===== src/rtl/axis_fifo.sv =====
// AXI-Stream FIFO: DEPTH-entry circular buffer with first-word-fall-through output
// and an optional packet mode that holds output until a whole packet is stored.

module axis_fifo_lane #(
  parameter int DEPTH = 16,
  parameter int AW    = 4
) (
  input  logic          clk,
  input  logic          wr_en,
  input  logic [AW-1:0] wr_addr,
  input  logic [7:0]    wr_data,
  input  logic [AW-1:0] rd_addr,
  output logic [7:0]    rd_data
);
  // Storage is left uninitialised on reset; the pointers alone decide what is valid.
  logic [7:0] mem [DEPTH];

  always_ff @(posedge clk) begin
    if (wr_en) mem[wr_addr] <= wr_data;
  end

  assign rd_data = mem[rd_addr];
endmodule

module axis_fifo #(
  parameter int AXIS_BYTES  = 1,
  parameter int DEPTH       = 16,
  parameter int PACKET_MODE = 0
) (
  input  logic                        clk,
  input  logic                        aresetn,
  output logic                        axis_i_tready,
  input  logic                        axis_i_tvalid,
  input  logic                        axis_i_tlast,
  input  logic [AXIS_BYTES*8-1:0]     axis_i_tdata,
  input  logic                        axis_o_tready,
  output logic                        axis_o_tvalid,
  output logic                        axis_o_tlast,
  output logic [AXIS_BYTES*8-1:0]     axis_o_tdata,
  output logic [$clog2(DEPTH):0]      fill_level,
  output logic [$clog2(DEPTH):0]      pkt_count
);
  localparam int AW = $clog2(DEPTH);
  localparam logic [AW:0] FULL = (AW+1)'(DEPTH);

  logic [AW:0]       wr_ptr, rd_ptr, pkt_q;
  logic              rel_q, run_q;
  logic [DEPTH-1:0]  last_mem;
  logic              wr_fire, rd_fire, full, empty, head_last;
  logic              wr_last, rd_last;
  logic [AXIS_BYTES-1:0][7:0] wr_bytes, rd_bytes;

  // Pointers carry one extra MSB so full (MSBs differ) and empty (equal) are distinct.
  assign fill_level = wr_ptr - rd_ptr;
  assign full       = (fill_level == FULL);
  assign empty      = (fill_level == '0);
  assign pkt_count  = pkt_q;

  // run_q keeps tready low through reset and raises it on the first edge afterwards.
  assign axis_i_tready = run_q && !full;

  generate
    if (PACKET_MODE != 0) begin : g_pkt
      // Full with no complete packet means an oversize packet: cut it through.
      assign axis_o_tvalid = run_q && !empty && ((pkt_q != '0) || full || rel_q);
    end else begin : g_stream
      assign axis_o_tvalid = run_q && !empty;
    end
  endgenerate

  assign wr_fire   = axis_i_tvalid && axis_i_tready;
  assign rd_fire   = axis_o_tvalid && axis_o_tready;
  assign head_last = last_mem[rd_ptr[AW-1:0]];
  assign wr_last   = wr_fire && axis_i_tlast;
  assign rd_last   = rd_fire && head_last;

  assign wr_bytes     = axis_i_tdata;
  assign axis_o_tdata = rd_bytes;
  assign axis_o_tlast = head_last;

  generate
    for (genvar g = 0; g < AXIS_BYTES; g++) begin : g_lane
      axis_fifo_lane #(.DEPTH(DEPTH), .AW(AW)) u_lane (
        .clk     (clk),
        .wr_en   (wr_fire),
        .wr_addr (wr_ptr[AW-1:0]),
        .wr_data (wr_bytes[g]),
        .rd_addr (rd_ptr[AW-1:0]),
        .rd_data (rd_bytes[g])
      );
    end
  endgenerate

  always_ff @(posedge clk) begin
    if (wr_fire) last_mem[wr_ptr[AW-1:0]] <= axis_i_tlast;
  end

  always_ff @(posedge clk or negedge aresetn) begin
    if (!aresetn) begin
      wr_ptr <= '0;
      rd_ptr <= '0;
      pkt_q  <= '0;
      rel_q  <= 1'b0;
      run_q  <= 1'b0;
    end else begin
      run_q <= 1'b1;
      if (wr_fire) wr_ptr <= wr_ptr + 1'b1;
      if (rd_fire) rd_ptr <= rd_ptr + 1'b1;
      case ({wr_last, rd_last})
        2'b10:   pkt_q <= pkt_q + 1'b1;
        2'b01:   pkt_q <= pkt_q - 1'b1;
        default: pkt_q <= pkt_q;
      endcase
      if (rd_last)                    rel_q <= 1'b0;
      else if (full && pkt_q == '0)   rel_q <= 1'b1;
    end
  end
endmodule

===== config.mk =====
export PLATFORM = asap7
export DESIGN_NAME = axis_fifo
export DESIGN_NICKNAME = d
export VERILOG_FILES = /design/src/rtl/axis_fifo.sv
export SDC_FILE = /design/constraint.sdc
export NUM_CORES = 1
export LEC_CHECK = 0
export BUFFER_PORTS_ARGS = -buffer_cell BUFx2_ASAP7_75t_R
export CAP_MARGIN = 5
export CORE_UTILIZATION = 58
export CORNER = TC
export CTS_BUF_LIST = BUFx4_ASAP7_75t_R
export DETAILED_ROUTE_END_ITERATION = 7
export PLACE_DENSITY = 0.81
export SLEW_MARGIN = 20
export SYNTH_ARGS = -nofsm -noshare
export SYNTH_HDL_FRONTEND = slang
export SYNTH_SLANG_ARGS = --single-unit

===== constraint.sdc =====
# times in ps, capacitances in fF
create_clock -name clk -period 1580 [get_ports clk]
set_input_delay 316 -clock clk [delete_from_list [all_inputs] [get_ports clk]]
set_output_delay 316 -clock clk [all_outputs]
set_load 5 [all_outputs]

==> out/metrics.yaml <==
outcome:
  status: "finished clean"
die:
  die_h_um: 16.4
  rows: 52
  io_pins: 34
  die_w_um: 16.4
  dieArea_um2: 268
  start_util: 0.596
  coreArea_um2: 201
worst_setup_path:
  r2r_start: "rd_ptr[0]"
  crit_type: "reg2out"
  critPathMaxStageDelay_ps: 125
  rr_endpoint: "pkt_count[3]"
  crit_end: "axis_i_tready"
  crit_path_start_kind: "register"
  worst_path_dominant_cell_family: "buffers and inverters"
  cp_cell_sequence: "BUFx6f, INVx1, AND2x2, FAx1, NOR2x1, AO221x1, AND3x2, OR5x1, OAI21x1, INVx4, BUFx2"
  cp_num_buf_inv: 4
  path_max_fanout: 101
  endpoint_kind: "output pin"
  path_depth: 11
  reg2reg_depth: 18
  critical-path-slowest-cell: "INVx1"
  arrival_ps: 694
  reg2reg_slack_ps: 785
  crit_start: "rd_ptr[0]"
  required_ps: 1264
place:
  dp_hpwl_mm: 1.28
  gp_congestion: 0.578
  port_buffers: 33
  dpl-instance-area_um2: 117
final_layout:
  nets: 923
  finalInstanceArea_um2: 120
  fillers: 1042
  area_growth_pct: 0.572
  layout_common_cells: "167 x NAND2x1, 144 x DFFHQNx1, 123 x OA21x2"
  layout_commonest_cell: "NAND2x1"
  antenna_cells: 0
  drive_gt1_frac: 0.329
global_routing:
  grt_max_degree: 102
  use_m2: 0.247
  grt_busiest_layer: "M2"
  globalRoutem3Util: 0.187
  first_global_vias: 6683
  grt_util_all_layers: 0.0981
  grt_pass1_wl_mm: 3.32
  overflow: 0
  grt_use_m4: 0.0226
synth:
  ys_ff_latch: 160
  synth_cell_type_count: 36
  synth-compound-area-share: 0.237
  synthCells: 914
  synthesis.yosys.warnings: 1
  yosys_most_used_dff: "DFFHQNx1"
  synth-adder-area-share: 0.00511
  synth_top_area_frac: 0.351
  ys_async_sr_fraction: 0.100
  yosys.area.top_type: "DFFHQNx1"
  synth_area_leaders: "DFFHQNx1 35%, NAND2x1 12%, OA21x2 10%, OA211x2 5.9%, DFFASRHQNx1 5.1%"
  synth-simple-area-share: 0.225
  ys_seq_area_frac: 0.401
  synth_comb_area_leader: "compound AO/OA/AOI/OAI gates"
  synth_xor_area_frac: 0.0234
  avgSynthCellArea_um2: 0.131
  synth_area_um2: 120
clocking:
  numCtsBuffers: 17
  cts_tree: "built"
  cts.hold.buffers_added: 0
  clk_latency_ps: 77
  numClockSinks: 160
  clk_path_buf_depth: 2
  cts_resized: 0
  cts.clk_slew.worst_paths_ps: 29
  root_buffer: "BUFx4"
  cts_setup_buffers: 0
  htreeDepth: 4
pwr:
  p_per_area_nw_per_um2: 5980
  power_mw: 0.720
  cellLeakagePower_nw: 90.6
  ir_worst_vdd_uv: 2350
hold_path:
  hold_path.class: "reg2reg"
drt:
  first_iter_violations: 172
  routedWlPerCell_um: 2.06
  vias: 7627
  viasPerCell: 7.45
  firstDrtPassIters: 4
  drc: 0
  totalWireLength_mm: 2.11
  antenna_left: 0
sta:
  hold_violations: 0
  period_needed_ps: 1010
  clock_skew_ps: 5.44
  timing.slew.headroom: 0.308
  max_freq_mhz: 990
  holdWs_ps: 64.4
  finalMaxSlewViolations: 0
  fin_crit_sh: 0.639
  rsz0062_at_grt: "no"
  setup_viol: 0
  worstMarginPinSlew_ps: 222
  finalSetupTns_ps: 0
run:
  drv_cap: 0
worst register-to-register path: cells and delay by family (launching register included):
family          cells  stage delay [ps]
compound gates      3               97
simple gates        6              227
xor+xnor            1               29
flops               1               63
buf+inv             5              261
fa+ha+maj           3              101
flip-flops by register name, indices dropped and copies added (netlist names):
signal	cells
run_q	1
wr_ptr	5
g_lane.u_lane.mem	128
last_mem	16
pkt_count	5
rd_ptr	5
report_power, final:
part	internal (mW)	switching, mW
clock network	0.0244	0.0472
registers	0.226	0.0539
logic	0.193	0.175
total	0.444	0.276
per-layer routing:
layer	vias to the layer above	share of wire	wire, um
M7	-	0	0
M6	0	0	0
M5	0	0.022	46
M4	39	0.11	238
M3	440	0.46	969
M2	4183	0.41	857
M1	2965	-	-
area by class of cell:
class	instances	area (um^2)	share of cell area
clock buffer	17	1.74	0.0144
clock inverter	15	1.60	0.0133
inverter	84	3.82	0.0317
multi-input combinational	591	58.7	0.487
sequential	160	48.1	0.399
tap	104	3.03	0.0252
tie	17	0.744	0.00618
timing repair buffer	36	2.73	0.0226
synthesized netlist by cell type, types with 7 or more instances:
| cell type | count |
|---|---|
| OR3x1 | 37 |
| BUFx12f | 11 |
| OA21x2 | 123 |
| NAND2x1 | 167 |
| INVx1 | 79 |
| NOR2x1 | 44 |
| BUFx6f | 15 |
| AND2x2 | 9 |
| DFFASRHQNx1 | 16 |
| OAI21x1 | 14 |
| AND3x1 | 14 |
| AO21x1 | 58 |
| OR2x2 | 8 |
| OA211x2 | 61 |
| XNOR2x2 | 8 |
| BUFx2 | 42 |
| DFFHQNx1 | 144 |
| NAND2x2 | 7 |
through the flow:
step                cells   util  setup slack, ps
CTS                  1024  0.599              521
finish               1024  0.599              570
global route         1024  0.599              543
detailed placement    992  0.583              609
floorplan             930      -              812
global placement      992  0.583              617
worst min path at each step:
| stage | start | to | slack, ps | cells past startpoint |
|---|---|---|---|---|
| 2_1_floorplan | g_lane[0].u_lane.mem[10][0] | g_lane[0].u_lane.mem[10][0] | 63 | 2 |
| 3_3_place_gp | g_lane[0].u_lane.mem[9][3] | g_lane[0].u_lane.mem[9][3] | 65 | 2 |
| 3_5_place_dp | g_lane[0].u_lane.mem[14][3] | g_lane[0].u_lane.mem[14][3] | 64 | 2 |
| 4_1_cts | g_lane[0].u_lane.mem[10][3] | g_lane[0].u_lane.mem[10][3] | 64 | 2 |
| 5_1_grt | g_lane[0].u_lane.mem[11][3] | g_lane[0].u_lane.mem[11][3] | 65 | 2 |
| 6_report | g_lane[0].u_lane.mem[11][3] | g_lane[0].u_lane.mem[11][3] | 64 | 2 |
logic make-up (layout without fill, tap and decap cells):
group / count (synthesis) / after routing
AO/OA/AOI/OAI: 271 / 271
XOR/XNOR: 17 / 17
adder cells (fa/ha/maj): 3 / 3
buffers and inverters: 162 / 152
flip-flops: 160 / 160
other: 1 / 17
AND/OR/NAND/NOR: 300 / 300
(Power assumes the default switching activity.)
